The PDK used here is ASAP7 with modified .lib files: the timing, capacitance and power values were changed, while the .lef, .gds and wire RC files are unchanged. All results below are for the modified .lib, and differ from what the original PDK gives.

`src/rtl/display_digit_sched.sv`:
```
// Frame-synchronous BCD digit scheduler for the VGA text overlay.
// On a frame-start pulse it snapshots the temperature and setpoint, converts
// both with an 8-step sequential double-dabble, and then commits all five
// digits in one cycle. The overlay therefore never sees a half-updated value.
module display_digit_sched #(
  parameter int unsigned TEMP_MAX   = 99,
  parameter int unsigned CONV_STEPS = 8
) (
  input  logic       clk,
  input  logic       rst,
  input  logic       frame_start,
  input  logic       freeze,
  input  logic [7:0] temp_bin,
  input  logic [7:0] setp_bin,
  output logic [3:0] registrotd,
  output logic [3:0] registrotu,
  output logic [3:0] registrosc,
  output logic [3:0] registrosd,
  output logic [3:0] registrosu,
  output logic       busy,
  output logic       upd_done,
  output logic       temp_ovf,
  output logic       overrun
);

  localparam logic [1:0] IDLE   = 2'd0;
  localparam logic [1:0] CONV   = 2'd1;
  localparam logic [1:0] COMMIT = 2'd2;

  localparam logic [3:0] LastStep = 4'(CONV_STEPS - 1);

  logic [1:0]  state;
  logic [3:0]  step;
  logic [7:0]  temp_sh;
  logic [7:0]  setp_sh;
  logic [7:0]  temp_cap;
  logic [11:0] temp_bcd;
  logic [11:0] setp_bcd;

  logic [11:0] temp_adj;
  logic [11:0] setp_adj;
  logic [19:0] temp_shift;
  logic [19:0] setp_shift;
  logic        start_req;

  // Add 3 to every BCD nibble that is 5 or more (double-dabble correction).
  function automatic logic [11:0] dab_adj(input logic [11:0] s);
    logic [11:0] r;
    r = s;
    for (int i = 0; i < 3; i++) begin
      if (s[4*i +: 4] >= 4'd5) begin
        r[4*i +: 4] = s[4*i +: 4] + 4'd3;
      end
    end
    return r;
  endfunction

  // One double-dabble iteration for both operands: correct, then shift left.
  always_comb begin
    temp_adj   = dab_adj(temp_bcd);
    setp_adj   = dab_adj(setp_bcd);
    temp_shift = {temp_adj[10:0], temp_sh, 1'b0};
    setp_shift = {setp_adj[10:0], setp_sh, 1'b0};
    start_req  = frame_start && !freeze;
  end

  assign busy = (state != IDLE);

  // Sticky overrun: a live frame_start while a conversion is still in flight.
  always_ff @(posedge clk) begin
    if (rst) begin
      overrun <= 1'b0;
    end else if (start_req && busy) begin
      overrun <= 1'b1;
    end
  end

  // Conversion FSM: capture, iterate, then commit all digits together.
  always_ff @(posedge clk) begin
    if (rst) begin
      state      <= IDLE;
      step       <= '0;
      temp_sh    <= '0;
      setp_sh    <= '0;
      temp_cap   <= '0;
      temp_bcd   <= '0;
      setp_bcd   <= '0;
      registrotd <= '0;
      registrotu <= '0;
      registrosc <= '0;
      registrosd <= '0;
      registrosu <= '0;
      temp_ovf   <= 1'b0;
      upd_done   <= 1'b0;
    end else begin
      upd_done <= 1'b0;
      case (state)
        IDLE: begin
          if (start_req) begin
            temp_sh  <= temp_bin;
            temp_cap <= temp_bin;
            setp_sh  <= setp_bin;
            temp_bcd <= '0;
            setp_bcd <= '0;
            step     <= '0;
            state    <= CONV;
          end
        end
        CONV: begin
          {temp_bcd, temp_sh} <= temp_shift;
          {setp_bcd, setp_sh} <= setp_shift;
          step                <= step + 4'd1;
          if (step == LastStep) begin
            state <= COMMIT;
          end
        end
        COMMIT: begin
          registrosc <= setp_bcd[11:8];
          registrosd <= setp_bcd[7:4];
          registrosu <= setp_bcd[3:0];
          // Saturate on the captured binary value so TEMP_MAX may be any limit.
          if (32'(temp_cap) > TEMP_MAX) begin
            registrotd <= 4'd9;
            registrotu <= 4'd9;
            temp_ovf   <= 1'b1;
          end else begin
            registrotd <= temp_bcd[7:4];
            registrotu <= temp_bcd[3:0];
            temp_ovf   <= 1'b0;
          end
          upd_done <= 1'b1;
          state    <= IDLE;
        end
        default: state <= IDLE;
      endcase
    end
  end

endmodule

```
`config.mk`:
```
export PLATFORM = asap7
export DESIGN_NAME = display_digit_sched
export DESIGN_NICKNAME = d
export VERILOG_FILES = /design/src/rtl/display_digit_sched.sv
export SDC_FILE = /design/constraint.sdc
export NUM_CORES = 1
export LEC_CHECK = 0
export ABC_AREA = 1
export CORE_MARGIN = 2
export CORE_UTILIZATION = 57
export CORNER = TC
export DETAILED_ROUTE_END_ITERATION = 10
export DONT_BUFFER_PORTS = 1
export GPL_TIMING_DRIVEN = 0
export HOLD_SLACK_MARGIN = 15.0
export PLACE_DENSITY = 0.81
export SLEW_MARGIN = 40
export SYNTH_ARGS = -nofsm -noshare
export SYNTH_HDL_FRONTEND = slang
export SYNTH_SLANG_ARGS = --single-unit
export TC_NLDM_LIB_FILES = /design/modified/asap7sc7p5t_AO_RVT_TT_nldm_211120.lib /design/modified/asap7sc7p5t_INVBUF_RVT_TT_nldm_220122.lib /design/modified/asap7sc7p5t_OA_RVT_TT_nldm_211120.lib /design/modified/asap7sc7p5t_SIMPLE_RVT_TT_nldm_211120.lib /design/modified/asap7sc7p5t_SEQ_RVT_TT_nldm_220123.lib
```
`constraint.sdc`:
```
# times in ps, capacitances in fF
create_clock -name clk -period 430 [get_ports clk]
set_clock_uncertainty 15 [all_clocks]
set_input_delay 21.5 -clock clk [delete_from_list [all_inputs] [get_ports clk]]
set_output_delay 21.5 -clock clk [all_outputs]
set_load 1 [all_outputs]
```
`asap7_excerpts/config.mk`:
```
# Some lines of asap7/config.mk
# A value set with ?= is a default, which the design's own settings replace.
export DONT_USE_CELLS          = *x1p*_ASAP7* *xp*_ASAP7*
export DONT_USE_CELLS          += SDF* ICG*
export IO_PLACER_H             ?= M4
export IO_PLACER_V             ?= M5
export MIN_ROUTING_LAYER       ?= M2
export MIN_CLK_ROUTING_LAYER   ?= M4
export MAX_ROUTING_LAYER       ?= M7
```
`asap7_excerpts/tech.lef`:
```
# Some lines of asap7/lef/asap7_tech_1x_201209.lef
LAYER M1
  TYPE ROUTING ;
  DIRECTION VERTICAL ;
  PITCH 0.036 ;
  WIDTH 0.018 ;
END M1
LAYER M2
  TYPE ROUTING ;
  DIRECTION HORIZONTAL ;
  WIDTH 0.018 ;
  PITCH 0.045 0.036 ;
END M2
LAYER M3
  TYPE ROUTING ;
  DIRECTION VERTICAL ;
  PITCH 0.036 ;
  WIDTH 0.018 ;
END M3
LAYER M4
  TYPE ROUTING ;
  DIRECTION HORIZONTAL ;
  PITCH 0.048 ;
  WIDTH 0.024 ;
END M4
LAYER M5
  TYPE ROUTING ;
  DIRECTION VERTICAL ;
  PITCH 0.048 ;
  WIDTH 0.024 ;
END M5
LAYER M6
  TYPE ROUTING ;
  DIRECTION HORIZONTAL ;
  PITCH 0.064 ;
  WIDTH 0.032 ;
END M6
LAYER M7
  TYPE ROUTING ;
  DIRECTION VERTICAL ;
  PITCH 0.064 ;
  WIDTH 0.032 ;
  TYPE ROUTING ;
  DIRECTION VERTICAL ;
END M7
# Some lines of asap7/lef/asap7sc7p5t_28_R_1x_220121a.lef
SITE asap7sc7p5t
  CLASS CORE ;
  SIZE 0.054 BY 0.270 ;
END asap7sc7p5t
```
`asap7_excerpts/setRC.tcl`:
```
# Some lines of asap7/setRC.tcl
# kohm/um and fF/um, for estimates until the routed wires are extracted.
set_layer_rc -layer M2 -resistance 4.62311E-02 -capacitance 1.84542E-01
set_layer_rc -layer M3 -resistance 3.63251E-02 -capacitance 1.53955E-01
set_layer_rc -layer M4 -resistance 2.03083E-02 -capacitance 1.89434E-01
set_layer_rc -layer M5 -resistance 1.93005E-02 -capacitance 1.71593E-01
set_layer_rc -layer M6 -resistance 1.18619E-02 -capacitance 1.76146E-01
set_layer_rc -layer M7 -resistance 1.25311E-02 -capacitance 1.47030E-01
set_wire_rc -signal -resistance 3.23151E-02 -capacitance 1.73323E-01
set_wire_rc -clock -resistance 5.13971E-02 -capacitance 1.44549E-01
```
`asap7_excerpts/modified/cells.lib`:
```
/* modified .lib (not the original values) */
/* Excerpt of the modified library that the flow read. Cells: for some kinds of gate, the type with
   the most instances after synthesis of the first run. Some cells of the worst setup path after
   layout of the first run are included. Some of that path's arcs have their delay table, with only
   the index points near the path's slews and loads. Further tables are examples, with their first
   few index points only. All files have the units and conditions of the first. Everything else is
   left out. */
/* /design/modified/asap7sc7p5t_AO_RVT_TT_nldm_211120.lib (modified) */
library (asap7sc7p5t_AO_RVT_TT_nldm_211120) {
  delay_model : table_lookup;
  capacitive_load_unit (1,ff);
  leakage_power_unit : "1pW";
  time_unit : "1ps";
  voltage_unit : "1V";
  nom_voltage : 0.7;
  lu_table_template (delay_template_7x7_x1) {
    variable_1 : input_net_transition;
    variable_2 : total_output_net_capacitance;
  }
  power_lut_template (power_template_7x7_x1) {
    variable_1 : input_transition_time;
    variable_2 : total_output_net_capacitance;
  }
  cell (AO21x1_ASAP7_75t_R) {
    area : 0.08748;
    leakage_power () {
      value : 143.173;
    }
    pin (Y) {
      direction : output;
      function : "(A1 * A2) + (B)";
      internal_power () {
        related_pin : "B";
        when : "(!A1 * !A2)";
        rise_power (power_template_7x7_x1) {
          index_1 ("5, 10");
          index_2 ("0.72, 1.44");
          values ( \
            "0.122297, 0.127202", \
            "0.117264, 0.121892" \
          );
        }
      }
    }
    pin (A1) {
      direction : input;
      capacitance : 0.528224;
    }
    pin (A2) {
      direction : input;
      capacitance : 0.541519;
    }
    pin (B) {
      direction : input;
      capacitance : 0.5422;
    }
  }
  cell (AOI21x1_ASAP7_75t_R) {
    area : 0.11664;
    pin (Y) {
      direction : output;
      function : "(!A1 * !B) + (!A2 * !B)";
      timing () {
        related_pin : "A2";
        timing_sense : negative_unate;
        timing_type : combinational;
        cell_rise (delay_template_7x7_x1) {
          index_1 ("5, 10, 20");
          index_2 ("0.36, 0.72");
          values ( \
            "4.76079, 5.53684", \
            "5.5107, 6.27734", \
            "6.73331, 7.6228" \
          );
        }
      }
    }
    pin (A1) {
      direction : input;
      capacitance : 1.05689;
    }
    pin (A2) {
      direction : input;
      capacitance : 0.915125;
    }
    pin (B) {
      direction : input;
      capacitance : 1.07765;
    }
  }
}
/* /design/modified/asap7sc7p5t_INVBUF_RVT_TT_nldm_220122.lib (modified) */
library (asap7sc7p5t_INVBUF_RVT_TT_nldm_211120) {
  lu_table_template (delay_template_7x7_x1) {
    variable_1 : input_net_transition;
    variable_2 : total_output_net_capacitance;
  }
  cell (BUFx2_ASAP7_75t_R) {
    area : 0.0729;
    leakage_power () {
      value : 158.254;
    }
    pin (Y) {
      direction : output;
      function : "A";
      timing () {
        related_pin : "A";
        timing_sense : positive_unate;
        timing_type : combinational;
        cell_rise (delay_template_7x7_x1) {
          index_1 ("5, 10");
          index_2 ("1.44, 2.88, 5.76");
          values ( \
            "10.1121, 12.0919, 15.6595", \
            "11.1735, 13.1117, 16.7447" \
          );
        }
      }
    }
    pin (A) {
      direction : input;
      capacitance : 0.496879;
    }
  }
  cell (INVx1_ASAP7_75t_R) {
    area : 0.04374;
    leakage_power () {
      value : 73.6687;
    }
    pin (Y) {
      direction : output;
      function : "!A";
    }
    pin (A) {
      direction : input;
      capacitance : 0.626127;
    }
  }
  cell (INVx2_ASAP7_75t_R) {
    area : 0.05832;
    pin (Y) {
      direction : output;
      function : "!A";
      timing () {
        related_pin : "A";
        timing_sense : negative_unate;
        timing_type : combinational;
        cell_fall (delay_template_7x7_x1) {
          index_1 ("10, 20, 40");
          index_2 ("1.44, 2.88, 5.76");
          values ( \
            "6.14017, 8.26507, 12.1877", \
            "8.05988, 10.901, 15.2096", \
            "10.5838, 14.5107, 20.3545" \
          );
        }
      }
    }
    pin (A) {
      direction : input;
      capacitance : 1.20474;
    }
  }
}
/* /design/modified/asap7sc7p5t_OA_RVT_TT_nldm_211120.lib (modified) */
library (asap7sc7p5t_OA_RVT_TT_nldm_211120) {
  lu_table_template (delay_template_7x7_x1) {
    variable_1 : input_net_transition;
    variable_2 : total_output_net_capacitance;
  }
  cell (OA21x2_ASAP7_75t_R) {
    area : 0.10206;
    leakage_power () {
      value : 215.165;
    }
    pin (Y) {
      direction : output;
      function : "(A1 * B) + (A2 * B)";
      timing () {
        related_pin : "A1";
        timing_sense : positive_unate;
        timing_type : combinational;
        cell_rise (delay_template_7x7_x1) {
          index_1 ("5, 10");
          index_2 ("1.44, 2.88, 5.76");
          values ( \
            "20.1935, 23.7242, 29.8523", \
            "21.6495, 25.1778, 31.2983" \
          );
        }
      }
    }
    pin (A1) {
      direction : input;
      capacitance : 0.665621;
    }
    pin (A2) {
      direction : input;
      capacitance : 0.701869;
    }
    pin (B) {
      direction : input;
      capacitance : 0.687185;
    }
  }
}
/* /design/modified/asap7sc7p5t_SIMPLE_RVT_TT_nldm_211120.lib (modified) */
library (asap7sc7p5t_SIMPLE_RVT_TT_nldm_211120) {
  lu_table_template (delay_template_7x7_x1) {
    variable_1 : input_net_transition;
    variable_2 : total_output_net_capacitance;
  }
  power_lut_template (power_template_7x7_x1) {
    variable_1 : input_transition_time;
    variable_2 : total_output_net_capacitance;
  }
  cell (AND2x4_ASAP7_75t_R) {
    area : 0.1458;
    pin (Y) {
      direction : output;
      function : "(A * B)";
      timing () {
        related_pin : "B";
        timing_sense : positive_unate;
        timing_type : combinational;
        cell_rise (delay_template_7x7_x1) {
          index_1 ("5, 10, 20");
          index_2 ("5.76, 11.52");
          values ( \
            "11.3568, 14.5579", \
            "12.1171, 15.3207", \
            "13.7436, 16.9466" \
          );
        }
      }
    }
    pin (A) {
      direction : input;
      capacitance : 1.18647;
    }
    pin (B) {
      direction : input;
      capacitance : 1.14424;
    }
  }
  cell (AND3x1_ASAP7_75t_R) {
    area : 0.08748;
    leakage_power () {
      value : 173.307;
    }
    pin (Y) {
      direction : output;
      function : "(A * B * C)";
    }
    pin (A) {
      direction : input;
      capacitance : 0.684116;
    }
    pin (B) {
      direction : input;
      capacitance : 0.641497;
    }
    pin (C) {
      direction : input;
      capacitance : 0.640656;
    }
  }
  cell (NAND2x1_ASAP7_75t_R) {
    area : 0.08748;
    leakage_power () {
      value : 164.224;
    }
    pin (Y) {
      direction : output;
      function : "(!A) + (!B)";
      timing () {
        related_pin : "A";
        timing_sense : negative_unate;
        timing_type : combinational;
        cell_rise (delay_template_7x7_x1) {
          index_1 ("5, 10, 20");
          index_2 ("0.72, 1.44");
          values ( \
            "5.29232, 6.80406", \
            "6.16717, 7.72854", \
            "8.03286, 9.5648" \
          );
        }
      }
      internal_power () {
        related_pin : "B";
        rise_power (power_template_7x7_x1) {
          index_1 ("5, 10");
          index_2 ("0.72, 1.44, 2.88");
          values ( \
            "0.20359, 0.211688, 0.218248", \
            "0.19558, 0.201926, 0.209265" \
          );
        }
      }
    }
    pin (A) {
      direction : input;
      capacitance : 1.27734;
    }
    pin (B) {
      direction : input;
      capacitance : 1.27753;
    }
  }
  cell (NOR2x1_ASAP7_75t_R) {
    area : 0.08748;
    leakage_power () {
      value : 126.377;
    }
    pin (Y) {
      direction : output;
      function : "(!A * !B)";
      timing () {
        related_pin : "B";
        timing_sense : negative_unate;
        timing_type : combinational;
        cell_rise (delay_template_7x7_x1) {
          index_1 ("20, 40");
          index_2 ("1.44, 2.88");
          values ( \
            "12.1854, 16.6497", \
            "15.7187, 21.4527" \
          );
        }
      }
    }
    pin (A) {
      direction : input;
      capacitance : 1.0314;
    }
    pin (B) {
      direction : input;
      capacitance : 1.0477;
    }
  }
}
/* /design/modified/asap7sc7p5t_SEQ_RVT_TT_nldm_220123.lib (modified) */
library (asap7sc7p5t_SEQ_RVT_TT_nldm_220123) {
  lu_table_template (delay_template_7x7) {
    variable_1 : input_net_transition;
    variable_2 : total_output_net_capacitance;
  }
  power_lut_template (passive_power_template_7x1) {
    variable_1 : input_transition_time;
  }
  cell (DFFHQNx1_ASAP7_75t_R) {
    area : 0.2916;
    leakage_power () {
      value : 441.095;
    }
    pin (QN) {
      direction : output;
      function : "IQN";
      timing () {
        related_pin : "CLK";
        timing_sense : non_unate;
        timing_type : rising_edge;
        cell_fall (delay_template_7x7) {
          index_1 ("10, 20, 40");
          index_2 ("1.44, 2.88, 5.76, 11.52");
          values ( \
            "37.7039, 43.6918, 52.6391, 67.4901", \
            "40.0604, 46.0471, 54.9966, 69.8528", \
            "44.1136, 50.0991, 59.0501, 73.9174" \
          );
        }
      }
    }
    pin (CLK) {
      direction : input;
      capacitance : 0.436757;
      internal_power () {
        when : "(!D * !QN)";
        fall_power (passive_power_template_7x1) {
          index_1 ("5, 10, 20");
          values ( \
            "0.510715, 0.50766, 0.50241" \
          );
        }
      }
    }
    pin (D) {
      direction : input;
      capacitance : 0.514116;
    }
    ff (IQN,IQNN) {
      clocked_on : "CLK";
      next_state : "!D";
    }
  }
}
```
The following results are with the modified .lib, not the original.
## Word-level counts from Yosys, hierarchy flattened

Index checks and enable logic that the tools add are counted.
Widths: inputs -> output; s select.

| operators by class | value |
|---|---|
| divide/modulo/power cells | 0 |
| multipliers | 0 |
| eq/ne operators | 5 |
| shifts and indexed selects | 0 |
| reduce and logical (&&, ||, !) cells | 9 |
| bitwise gates (word level) | 0 |
| multiplexer cells | 22 |
| add/subtract/negate cells | 7 |
| $lt $le $gt $ge | 7 |

Operators by type and width:

| kind | count |
|---|---|
| $pmux 12 s2 | 2 |
| $pmux 8 s2 | 2 |
| $mux 4 | 7 |
| $ge 4x3->1 const B | 6 |
| $add 4x2->4 const B | 4 |
| $mux 8 | 2 |
| $mux 12 | 1 |
| $gt 8x7->1 const B | 1 |
| $pmux 4 s2 | 1 |
| $add 3x2->3 const B | 2 |
| $mux 3 | 2 |
| $reduce_and 2->1 | 3 |
| $add 4x1->4 const B | 1 |
| $eq 4x3->1 const B | 1 |
| $mux 2 | 2 |
| $ne 2x2->1 const B | 2 |
| $pmux 2 s2 | 1 |
| $reduce_bool 2->1 | 2 |
| $eq 2x1->1 const B | 1 |
| $eq 2x2->1 const B | 1 |
| $logic_and 1x1->1 | 2 |
| $logic_not 2->1 | 1 |
| $mux 1 | 2 |
| $logic_not 1->1 | 1 |

| storage, ports and cells | value |
|---|---|
| input bits | 20 |
| memories kept | 0 |
| register bits after elaboration | 77 |
| memory bits (writable) | 0 |
| bits in latches | 0 |
| output and inout bits | 24 |
| logic and storage cells | 65 |
| memory bits (read-only) | 0 |

## Depth between registers and ports, before layout

Gate-level depths: netlist of the first run.

| depth | value |
|---|---|
| depth after elaboration | 4 |
| gate-level depth with buffers | 8 |
| depth with buffers taken out | 6 |

## Worst setup path before layout of the first run

No wires, ideal clock.

| path | value |
|---|---|
| path type | flip-flop to flip-flop |
| start | register state[0] |
| end | register temp_bcd[5] |
| data arrival time | 125.7 ps |
| path buffers | 3 |
| clock period less this slack | 148.7 ps |
| setup slack | 281.3 ps |
| library setup time | 8.0 ps |
| cell stages (with the launch flop) | 9 |
| data required time | 407.0 ps |
| path through | DFFHQNx1 > INVx2 > AO21x1 > BUFx6f > AOI21x1 > BUFx6f > BUFx12f > NAND2x1 > NAND2x2 |

| on the way | value |
|---|---|
| longest elaborated chain between the ends | 3 |
| elaborated cells on any way between the ends | 6 |
| those cells by class | eq/ne (2); mux (1); reduce/logical (3) |

Ends and longest elaborated chain:

| what | RTL line | text |
|---|---|---|
| from (decl) | 32 | `logic [1:0] state;` |
| from (signal assigned) | 81 | `state <= IDLE;` |
| from (signal assigned) | 106 | `state <= CONV;` |
| from (signal assigned) | 114 | `state <= COMMIT;` |
| $eq 2x1->1 or $logic_not 2->1 (tied branches) | 97 | `case (state)` |
| $reduce_bool 2->1 (no source line) or $ne 2x2->1 (tied branches) | -- |  |
| $reduce_and 2->1 (no source line) | -- |  |
| to (signal assigned) | 110 | `{temp_bcd, temp_sh} <= temp_shift;` |
| to (decl) | 37 | `logic [11:0] temp_bcd;` |

Several ways; a longest one is shown, not always the timed one.
A chain may end at the register's enable or synchronous reset.

## Final worst setup path of the first run

| path | value |
|---|---|
| start | register state[0] |
| end | register setp_sh[2] |

| on the way | value |
|---|---|
| longest elaborated chain between the ends | 3 |
| elaborated cells on any way between the ends | 6 |
| those cells by class | eq/ne (2); mux (1); reduce/logical (3) |

Ends and longest elaborated chain:

| what | RTL line | text |
|---|---|---|
| $eq 2x1->1 or $logic_not 2->1 (tied branches) | 97 |  |
| $reduce_bool 2->1 (no source line) or $ne 2x2->1 (tied branches) | -- |  |
| $reduce_and 2->1 (no source line) | -- |  |
| to (signal assigned) | 102 | `setp_sh <= setp_bin;` |
| to (signal assigned) | 111 | `{setp_bcd, setp_sh} <= setp_shift;` |
| to (decl) | 35 | `logic [7:0] setp_sh;` |

Several ways; a longest one is shown, not always the timed one.

## Use of the excerpt's cells after synthesis of the first run

Instances and area:

| cell | count | area (um2) |
|---|---|---|
| AO21x1 | 77 | 6.736 |
| DFFHQNx1 | 71 | 20.704 |
| AOI21x1 | 68 | 7.932 |
| NAND2x1 | 58 | 5.074 |
| INVx1 | 58 | 2.537 |
| AND3x1 | 23 | 2.012 |
| NOR2x1 | 16 | 1.400 |
| BUFx2 | 11 | 0.802 |
| INVx2 | 3 | 0.175 |
| AND2x4 | 1 | 0.146 |
| OA21x2 | 1 | 0.102 |
| types not in the excerpt (10) | 35 | 4.389 |
| all cells | 422 | 52.007 |

## Slew, load and delay along the final worst setup path of the first run

Loads are pin plus wire capacitance. Wire resistance can move a delay away from a plain table lookup.

| launch | value |
|---|---|
| path type | flip-flop to flip-flop |
| launch clock arrival | 34.6 ps |

Arcs:

| cell | timing arc | transitions | input wire delay (ps) | slew at the input (ps) | fanout | output load (fF) | cell delay (ps) | arrival at the output (ps) |
|---|---|---|---|---|---|---|---|---|
| DFFHQNx1 | CLK -> QN | rise -> fall | 0.0 | 19.2 | 5 | 4.58 | 51.0 | 85.6 |
| INVx2 | A -> Y | fall -> rise | 0.3 | 34.7 | 3 | 2.68 | 15.1 | 101.0 |
| AND2x4 | B -> Y | rise -> rise | 0.2 | 17.4 | 6 | 8.34 | 14.3 | 115.5 |
| INVx2 | A -> Y | rise -> fall | 1.2 | 13.2 | 4 | 3.55 | 9.8 | 126.5 |
| BUFx3 | A -> Y | fall -> fall | 0.5 | 13.0 | 10 | 12.38 | 19.1 | 146.0 |
| NOR2x1 | B -> Y | fall -> rise | 1.0 | 20.3 | 1 | 1.56 | 12.5 | 159.5 |
| AOI21x1 | B -> Y | rise -> fall | 0.2 | 15.7 | 1 | 0.54 | 4.9 | 164.6 |
| BUFx2 | A -> Y | fall -> fall | 0.0 | 6.8 | 1 | 0.64 | 10.2 | 174.9 |
| BUFx2 | A -> Y | fall -> fall | 0.1 | 4.1 | 1 | 1.18 | 10.4 | 185.3 |
| AOI21x1 | A2 -> Y | fall -> rise | 0.1 | 5.2 | 1 | 0.57 | 5.2 | 190.7 |
| BUFx2 | A -> Y | rise -> rise | 0.0 | 6.8 | 1 | 1.14 | 10.0 | 200.8 |

| at the end point | value |
|---|---|
| data arrival time | 200.9 ps |
| data required time | 443.3 ps |
| setup slack | 242.3 ps |

The following results are with the modified .lib, not the original.
==> metrics.md, run 1 <==
| Metric | Value |
|---|---|
| Status | complete, no violations |
| Routability Congestion | between 0.5 and 0.6 |
| Fin crit share | 0.436 |
| Diodes inserted | 0 |
| R2R Path End | setp_sh[2] |
| FP Rows | 34 |
| Clk Latency, worst-skew pair | between 30 and 40 ps |
| Critical-path cell list | INVx2, AND2x4, INVx2, BUFx3, NOR2x1, AOI21x1, BUFx2, BUFx2, AOI21x1, BUFx2 |
| Worst path arrival time | 201 ps |
| Mapped cell area | ~52 sq um |
| Clk root buf | BUFx2 |
| Cells after Synth | ~420 |
| HP Class | input pin to flip-flop |
| M4 wire len | between 100 and 150 um |
| Top cell type's share of synthesized area | 0.398 |
| Syn Nets | about 440 |
| Worst EP required | 443 ps |
| DP Wirelength | between 600 and 700 um |
| Chip width | approximately 14 um |
| Vias in the first global route | between 3,000 and 4,000 |
| Synth cell types | 21 |
| CP top delay family | buffers and inverters |
| M2 WL | between 300 and 400 um |
| First-pass GRT wire length | 1820 um |
| Synth warnings | 1 |
| Drt pass-1 iters | 4 |
| M3 WL | ~600 um |
| Crit. End Element | flip-flop |
| Starting Density | 0.599 |
| Crit path top cell by count | BUFx2 |
| Reg2reg setup slack | 242 ps |
| Initial DRC Count | around 110 |
| CP startpoint kind | flip-flop |
| Unrepaired setup endpoints after global routing | false |
| Synthesis-stage register bit count | 71 |
| Crit-path max FO | 10 |
| WL/cell | approximately 1.9 um |
| Worst-Margin Slew | between 40 and 50 ps |
| R2R depth | 10 |
| Hold-critical path depth | 6 |
| Leading area contributor after synthesis | DFFHQNx1 |
| Fmax | between 5 and 6 GHz |
| Total negative slack | 0 ps |
| I/O Buffers | 0 |
| Worst path depth | 10 |
| VDD IR max | about 0.0016 V |
| Largest stage delay on the critical path | 51 ps |
| Core Box Area | approximately 87 sq um |
| Min cycle time layout | 188 ps |
| CTS clk-pin slew, worst paths | roughly 21 ps |
| Die footprint | 184 sq um |
| Share of layout cells above drive strength 1 | 0.314 |
| Sink Count | 71 |
| Final count of negative-setup-slack endpoints | 0 |
| Vias | just over 4,000 |
| Power density cells | 5370 mW/mm^2 |
| Largest net degree at the start of global routing | 12 |
| Die Y | ~14 um |
| Buf+Inv Stages, Crit Path | 6 |
| Avg Inst Size Synth | roughly 0.12 sq um |
| Design area | 63.5 sq um |
| Max-cap violations | 0 |
| Seq/Total Area, Yosys | 0.398 |
| All-Layer GR Usage | 0.0767 |
| Area Overhead vs Synth | 22.2% |
| Routed WL | approximately 1200 um |
| Resized Gates After CTS | 0 |
| Post-DRT Antenna Nets | 0 |
| Largest cells by area after synthesis | DFFHQNx1 40%, AOI21x1 15%, AO21x1 13% |
| Nets | about 570 |
| TritonCTS clock tree | built |
| Max Root-Sink Buffers | 2 |
| Rel. slew slack | 0.863 |
| Htree depth | 3 |
| Hold endpoint | registrosc[2] |
| Via density | between 6 and 7 |
| FF-to-FF Start | state[0] |
| Grt total ovfl | 0 |
| Leakage power total | approximately 0.085 uW |
| Number of top-level pins | 44 |
| Critical Setup Path Class | flip-flop to flip-flop |
| Hold path start | rst |
| Hold Vio Cnt, Final | 0 |
| Dpl cell area | between 50 and 60 sq um |
| Num CTS Buffers | 9 |
| Core Util, Final | 0.732 |
| Pins Over Slew Limit | 0 |
| CP max stage cell | DFFHQNx1 |
| Drt drc | 0 |
cell families after synthesis:
logic type,after synthesis,share of synthesized area
AOI/OAI and AO/OA,154,0.301
buffers and inverters,85,0.0973
DFF,71,0.398
and+or+nand+nor,112,0.203
report_power, final:
group / internal [uW] / switching, uW / total [uW] / leakage, uW
Combinational: 31.9 / 33.0 / 65.0 / 0.0535
Sequential: 181 / 5.29 / 186 / 0.0301
Clock: 25.0 / 65.0 / 90.0 / 0.00124
worst min-delay path: cells and delay by family:
| family | cells | cell delay, ps |
|---|---|---|
| buffers and inverters | 4 | 41 |
| AO/OA/AOI/OAI | 2 | 13 |
registers in the layout, indices dropped and copies added (netlist names), 6 cells and up:
| signal | count |
|---|---|
| temp_cap | 6 |
| setp_sh | 8 |
| setp_bcd | 12 |
| temp_bcd | 8 |
| temp_sh | 8 |
cell usage in the layout (no fill, tap or decap), drive strengths merged:
cell / synthesis / layout
AO22: 2 / 2
NOR2: 16 / 16
INV: 64 / 69
BUF: 21 / 148
AO21: 83 / 83
DFFHQN: 71 / 71
AOI21: 68 / 68
AND2: 3 / 3
NAND3: 7 / 7
AND4: 2 / 2
NAND2: 61 / 61
OA21: 1 / 1
AND3: 23 / 23
worst max-delay path by stage:
stage	startpoint	endpoint
global route	state[0]	setp_sh[2]
CTS	state[0]	temp_sh[1]
finish	state[0]	setp_sh[2]
global placement	state[0]	temp_bcd[5]
detailed placement	state[0]	temp_bcd[5]
floorplan	state[0]	temp_bcd[5]
final cells by class:
cell class / count / area (sq um)
Fill cell: 357 / 23.2
Tap cell: 68 / 1.98
Timing Repair Buffer: 116 / 8.46
Clock buffer: 11 / 0.802
Sequential cell: 71 / 20.7
Clock inverter: 5 / 0.292
Multi-Input combinational cell: 266 / 26.2
Buffer: 21 / 2.08
Inverter: 64 / 2.97
cell usage after synthesis:
cell type  count
BUFx6f         4
AO21x2         6
AOI21x1       68
INVx2          3
NAND2x1       58
AO22x2         2
NOR2x1        16
NAND3x1        7
BUFx3          5
BUFx12f        1
AND2x2         2
BUFx2         11
INVx1         58
AND4x1         2
INVx4          3
AO21x1        77
AND2x4         1
AND3x1        23
OA21x2         1
NAND2x2        3
DFFHQNx1      71
layer usage:
| layer | share of wire | GRT usage | up-vias |
|---|---|---|---|
| M5 | 0.042 | 0.0264 | 4 |
| M1 | - | - | 1628 |
| M2 | 0.34 | 0.157 | 2156 |
| M4 | 0.091 | 0.0210 | 45 |
| M7 | 0.0035 | 0.00253 | - |
| M6 | 0 | 0.000335 | 2 |
| M3 | 0.52 | 0.165 | 291 |
timing repair:
action,in CTS,in global routing
setup endpoints to repair,0,0
setup buffers,0,0
hold endpoints to repair,66,6
hold buffers,104,12
per-stage QoR:
stage	power [uW]	hold slack [ps]	instances	worst slack, ps
3_5_place_dp	235	8.41	490	272
3_3_place_gp	235	8.21	490	273
5_1_grt	350	14.4	622	236
2_1_floorplan	231	7.89	422	281
4_1_cts	335	-3.69	610	247
6_report	341	15.7	622	242
(Power assumes the default switching activity.)
==> run 2, diff against run 1 <==
==> constraint.sdc (replaced) <==
# times in ps, capacitances in fF
create_clock -name clk -period 175 [get_ports clk]
set_clock_uncertainty 15 [all_clocks]
set_input_delay 8.75 -clock clk [delete_from_list [all_inputs] [get_ports clk]]
set_output_delay 8.75 -clock clk [all_outputs]
set_load 1 [all_outputs]
The following results are with the modified .lib, not the original.
==> metrics.md, run 2 (synthesis gave the netlist of run 1 again) <==
| Metric | Value |
|---|---|
| Filler cell count | about 350 |
| Crit path top cell by count | BUFx2 |
| Final WS setup | 6.11 ps |
| Fmax | approximately 6 GHz |
| Routed WL | ~1400 um |
| Area Overhead vs Synth | 26.6% |
| Total power | approximately 850 uW |
| Die Y | 13.6 um |
| R2R Path End | setp_sh[0] |
| Clk Latency, worst-skew pair | roughly 37 ps |
| Reg2reg setup slack | slightly above 6 ps |
| Area of the multi-input gates | 26.2 sq um |
| Worst EP required | ~190 ps |
| Vias | 4,484 |
| Worst-Margin Slew | approximately 44 ps |
| HP Class | input pin to flip-flop |
| Commonest non-fill, non-tap cell in the layout | BUFx2 |
| Hold Vio Cnt, Final | 0 |
| Max-cap violations | 0 |
| Drt pass-1 iters | 4 |
| Chip width | ~14 um |
| Clk root buf | BUFx2 |
| Max reg flops | 12 |
| WL/cell | ~2.1 um |
| Nets | 599 |
| CP startpoint kind | flip-flop |
| Sink Count | between 70 and 80 |
| Dpl cell area | about 54 sq um |
| Largest net degree at the start of global routing | 12 |
| M3 WL | 716 um |
| Vias in the first global route | between 3,000 and 4,000 |
| Die footprint | between 150 and 200 sq um |
| R2R depth | 9 |
| Critical Path Sink | setp_sh[0] |
| Hold-critical path depth | 8 |
| Worst Setup SP | state[1] |
| Htree depth | 3 |
| Starting Density | 0.599 |
| All-Layer GR Usage | 0.0770 |
| Area occupied by registers | a little over 20 sq um |
| Share of layout cells above drive strength 1 | 0.349 |
| CTS clk-pin slew, worst paths | roughly 25 ps |
| Fin crit share | 0.965 |
| Pins Over Slew Limit | 0 |
| TritonCTS clock tree | built |
| Total negative slack | 0 ps |
| Core Box Area | roughly 87 sq um |
| Hold path start | temp_bin[2] |
| Crit-path max FO | 10 |
| Power density cells | 12,900 mW/mm^2 |
| Diodes inserted | 0 |
| Top reg by flops | setp_bcd |
| Unrepaired setup endpoints after global routing | false |
| M2 WL | 432 um |
| M4 wire len | 144 um |
| Via density | 6.88 |
| VDD IR max | approximately 0.0046 V |
| DP Wirelength | 688 um |
| Num CTS Buffers | 9 |
| Status | complete, no violations |
| First-pass GRT wire length | between 1500 and 2000 um |
| Routability Congestion | between 0.5 and 0.6 |
| FP Rows | 34 |
| CP max stage cell | DFFHQNx1 |
| FF-to-FF Start | state[1] |
| Critical Setup Path Class | flip-flop to flip-flop |
| Worst path arrival time | between 150 and 200 ps |
| Crit. End Element | flip-flop |
| Final count of negative-setup-slack endpoints | 0 |
| Min cycle time layout | 169 ps |
| Leakage power total | between 0.08 and 0.09 uW |
| Max Root-Sink Buffers | 2 |
| Post-place setup slack | approximately 17 ps |
| Post-DRT Antenna Nets | 0 |
| I/O Buffers | 0 |
| Number of top-level pins | between 40 and 50 |
| Grt total ovfl | 0 |
| Drt drc | 0 |
| Largest stage delay on the critical path | about 50 ps |
| Design area | approximately 66 sq um |
| Critical-path cell list | BUFx6f, AND4x1, BUFx2, BUFx3, NAND2x1, BUFx2, BUFx2, AOI21x1, BUFx2 |
| Initial DRC Count | 112 |
| Rel. slew slack | 0.863 |
| Commonest cells after routing, fill and taps aside | 164 x BUFx2, 77 x AO21x1, 71 x DFFHQNx1 |
## run 2: cell count changes in the layout (fill, tap and decap cells not counted), sizes merged
cell  before  now
BUF      148  178
## run 2: how the worst min path moves through the flow
stage / to / slack [ps]
after floorplan: setp_sh[7] / -5
after global placement: setp_sh[5] / -5
after detailed placement: setp_sh[2] / -4
after CTS: setp_sh[2] / -17
after global routing: temp_sh[2] / 13
final: temp_sh[2] / 13
## run 2: power breakdown
group | leakage, uW | total (uW) | internal, uW | switching (uW)
combinational | 0.0564 | 165 | 79.8 | 85.1
clock | 0.00124 | 227 | 61.5 | 166
sequential | 0.0301 | 458 | 444 | 13.5
## run 2: final cells by class
| cell class | instances | area share |
|---|---|---|
| Tap cell | 68 | 0.0301 |
| Buffer | 21 | 0.0326 |
| Clock buffer | 11 | 0.0122 |
| Sequential cell | 71 | 0.314 |
| Timing Repair Buffer | 146 | 0.163 |
| Clock inverter | 5 | 0.00443 |
| Inverter | 64 | 0.0452 |
| Multi-Input combinational cell | 266 | 0.399 |
## run 2: worst max-delay path: cells and delay by family (launching register included)
family | cells | cell delay (ps)
flip-flops | 1 | 50
buffers and inverters | 6 | 69
AND/OR/NAND/NOR | 2 | 19
AO/OA/AOI/OAI | 1 | 6
## run 2: repair_timing
action	CTS	global route
endpoints found under the setup margin	0	4
setup buffers	0	4
gates resized for setup	0	3
hold buffers	102	40
endpoints found under the hold margin	71	14
## run 2: through the flow
step	hold WS, ps	util	cells
floorplan	-4.86	-	422
global placement	-4.54	0.622	490
detailed placement	-4.34	0.622	490
CTS	-16.5	0.721	608
global route	13.2	0.759	652
finish	12.8	0.759	652
## run 2: layer usage
layer,vias to the layer above,global-route usage,share of wire
M3,376,0.160,0.53
M6,0,0,0
M5,2,0.0266,0.046
M7,-,0.000316,0
M1,1688,-,-
M4,64,0.0242,0.11
M2,2354,0.162,0.32
==> run 3, diff against run 2 <==
--- a/config.mk
+++ b/config.mk
@@ -6,14 +6,16 @@
 export NUM_CORES = 1
 export LEC_CHECK = 0
 export ABC_AREA = 1
-export CORE_MARGIN = 2
-export CORE_UTILIZATION = 57
+export CELL_PAD_IN_SITES_DETAIL_PLACEMENT = 0
+export CELL_PAD_IN_SITES_GLOBAL_PLACEMENT = 1
+export CORE_MARGIN = 0.5
+export CORE_UTILIZATION = 49
 export CORNER = TC
 export DETAILED_ROUTE_END_ITERATION = 10
 export DONT_BUFFER_PORTS = 1
 export GPL_TIMING_DRIVEN = 0
 export HOLD_SLACK_MARGIN = 15.0
-export PLACE_DENSITY = 0.81
+export PLACE_DENSITY = 0.93
 export SLEW_MARGIN = 40
 export SYNTH_ARGS = -nofsm -noshare
 export SYNTH_HDL_FRONTEND = slang
The following results are with the modified .lib, not the original.
==> metrics.md, run 3 (synthesis gave the netlist of run 1 again) <==
| Metric | Value |
|---|---|
| Status | complete, no violations |
| Vias in the first global route | 3,813 |
| Clk root buf | BUFx2 |
| Leakage power total | about 0.088 uW |
| Num CTS Buffers | 9 |
| All-Layer GR Usage | 0.108 |
| R2R depth | 9 |
| Critical Setup Path Class | flip-flop to flip-flop |
| M2 WL | slightly below 400 um |
| Fin crit share | 0.960 |
| Crit-path max FO | 10 |
| Die footprint | roughly 130 sq um |
| Diodes inserted | 0 |
| First-pass GRT wire length | between 1500 and 2000 um |
| Resized Gates After CTS | 0 |
| Unrepaired setup endpoints after global routing | false |
| Starting Density | 0.494 |
| M4 wire len | roughly 96 um |
| Crit. End Element | flip-flop |
| Worst-Margin Slew | 45.4 ps |
| Power density cells | about 13,000 mW/mm^2 |
| Max-cap violations | 0 |
| Die Y | between 10 and 15 um |
| Min cycle time layout | around 170 ps |
| Largest net degree at the start of global routing | 12 |
| Final count of negative-setup-slack endpoints | 0 |
| HP Class | input pin to flip-flop |
| DP Wirelength | around 640 um |
| Sink Count | 71 |
| Post-DRT Antenna Nets | 0 |
| Routed WL | between 1000 and 1500 um |
| Number of top-level pins | 44 |
| Hold-critical path depth | 8 |
| Max Root-Sink Buffers | 2 |
| WL/cell | between 1.5 and 2 um |
| TritonCTS clock tree | built |
| I/O Buffers | 0 |
| Vias | about 4,200 |
| Grt total ovfl | 0 |
| Fmax | 5.95 GHz |
| Pins Over Slew Limit | 0 |
| Share of layout cells above drive strength 1 | 0.350 |
| VDD IR max | between 0.008 and 0.009 V |
| CTS clk-pin slew, worst paths | 21 ps |
| Max reg flops | 12 |
| CP startpoint kind | flip-flop |
| Hold Vio Cnt, Final | 0 |
| Rel. slew slack | 0.858 |
| Commonest non-fill, non-tap cell in the layout | BUFx2 |
| Drt drc | 0 |
| Worst EP required | 187 ps |
| Worst path arrival time | 180 ps |
| Total negative slack | 0 ps |
| FP Rows | 38 |
| Htree depth | 3 |
| M3 WL | between 500 and 600 um |
| Post-place setup slack | roughly 18 ps |
| Routability Congestion | 0.497 |
| Top reg by flops | setp_bcd |
| Nets | 600 |
| Chip width | around 11 um |
| Drt pass-1 iters | 4 |
| Initial DRC Count | 95 |
| Core Box Area | 105 sq um |
| Clk Latency, worst-skew pair | 36 ps |
| Commonest cells after routing, fill and taps aside | 168 x BUFx2, 77 x AO21x1, 71 x DFFHQNx1 |
| Area Overhead vs Synth | 27.9% |
| Reg2reg setup slack | 7 ps |
| Final WS setup | roughly 7 ps |
| Via density | between 6 and 7 |
==> run 3: changes by cell type in the layout (fill, tap and decap cells not counted), sizes merged <==
cell,change
BUF,+4
INV,-3
==> run 3: path summary, 6_finish.rpt <==
path,from,endpoint
worst max-delay path,state[1],temp_sh[0]
worst min-delay path,freeze,state[0]
worst max register to register,state[1],temp_sh[0]
worst min register to register,registrosd[0],registrosd[0]
==> run 3: report_power, final <==
part,total [uW],internal [uW],leakage [uW],switching [uW]
sequential,457,445,0.0301,12.1
clock,275,116,0.00212,159
combinational,161,79.5,0.0561,81.2
==> run 3: worst max-delay path: stages, from the launching register on <==
cell and delay [ps]:
DFFHQNx1 41, BUFx3 19, AND4x1 16, BUFx3 15
NAND2x1 6, BUFx2 10, BUFx2 10, BUFx2 10
AOI21x1 5, BUFx2 10
==> run 3: per-layer routing <==
layer | vias up | GRT usage | share of wire
M5 | 2 | 0.0468 | 0.044
M6 | 0 | 0 | 0
M3 | 237 | 0.222 | 0.52
M1 | 1690 | - | -
M4 | 49 | 0.0294 | 0.087
M2 | 2210 | 0.230 | 0.35
M7 | - | 0 | 0
==> run 3: metrics by stage <==
stage	total power (uW)	cell area, sq um	utilization	cells	hold WS (ps)
after floorplan	567	52.0	-	422	-4.86
final	893	66.5	0.632	661	17.9
after global routing	917	66.5	0.632	661	15.8
after global placement	577	54.2	0.515	498	-4.62
after CTS	874	63.5	0.603	620	-16.6
after detailed placement	578	54.2	0.515	498	-4.46
==> run 3: area by class of cell <==
type                            instances  area (sq um)
Buffer                                 21          2.08
Fill cell                             509          38.7
Sequential cell                        71          20.7
Tap cell                               76          2.22
Inverter                               64          2.97
Multi-Input combinational cell        266          26.2
Clock inverter                          2         0.131
Timing Repair Buffer                  147          10.7
Clock buffer                           14          1.43
==> run 3: timing repair <==
action	4_1_cts	5_1_grt
endpoints found under the hold margin	71	11
endpoints found under the setup margin	0	15
hold buffers	106	39
setup buffers	0	2
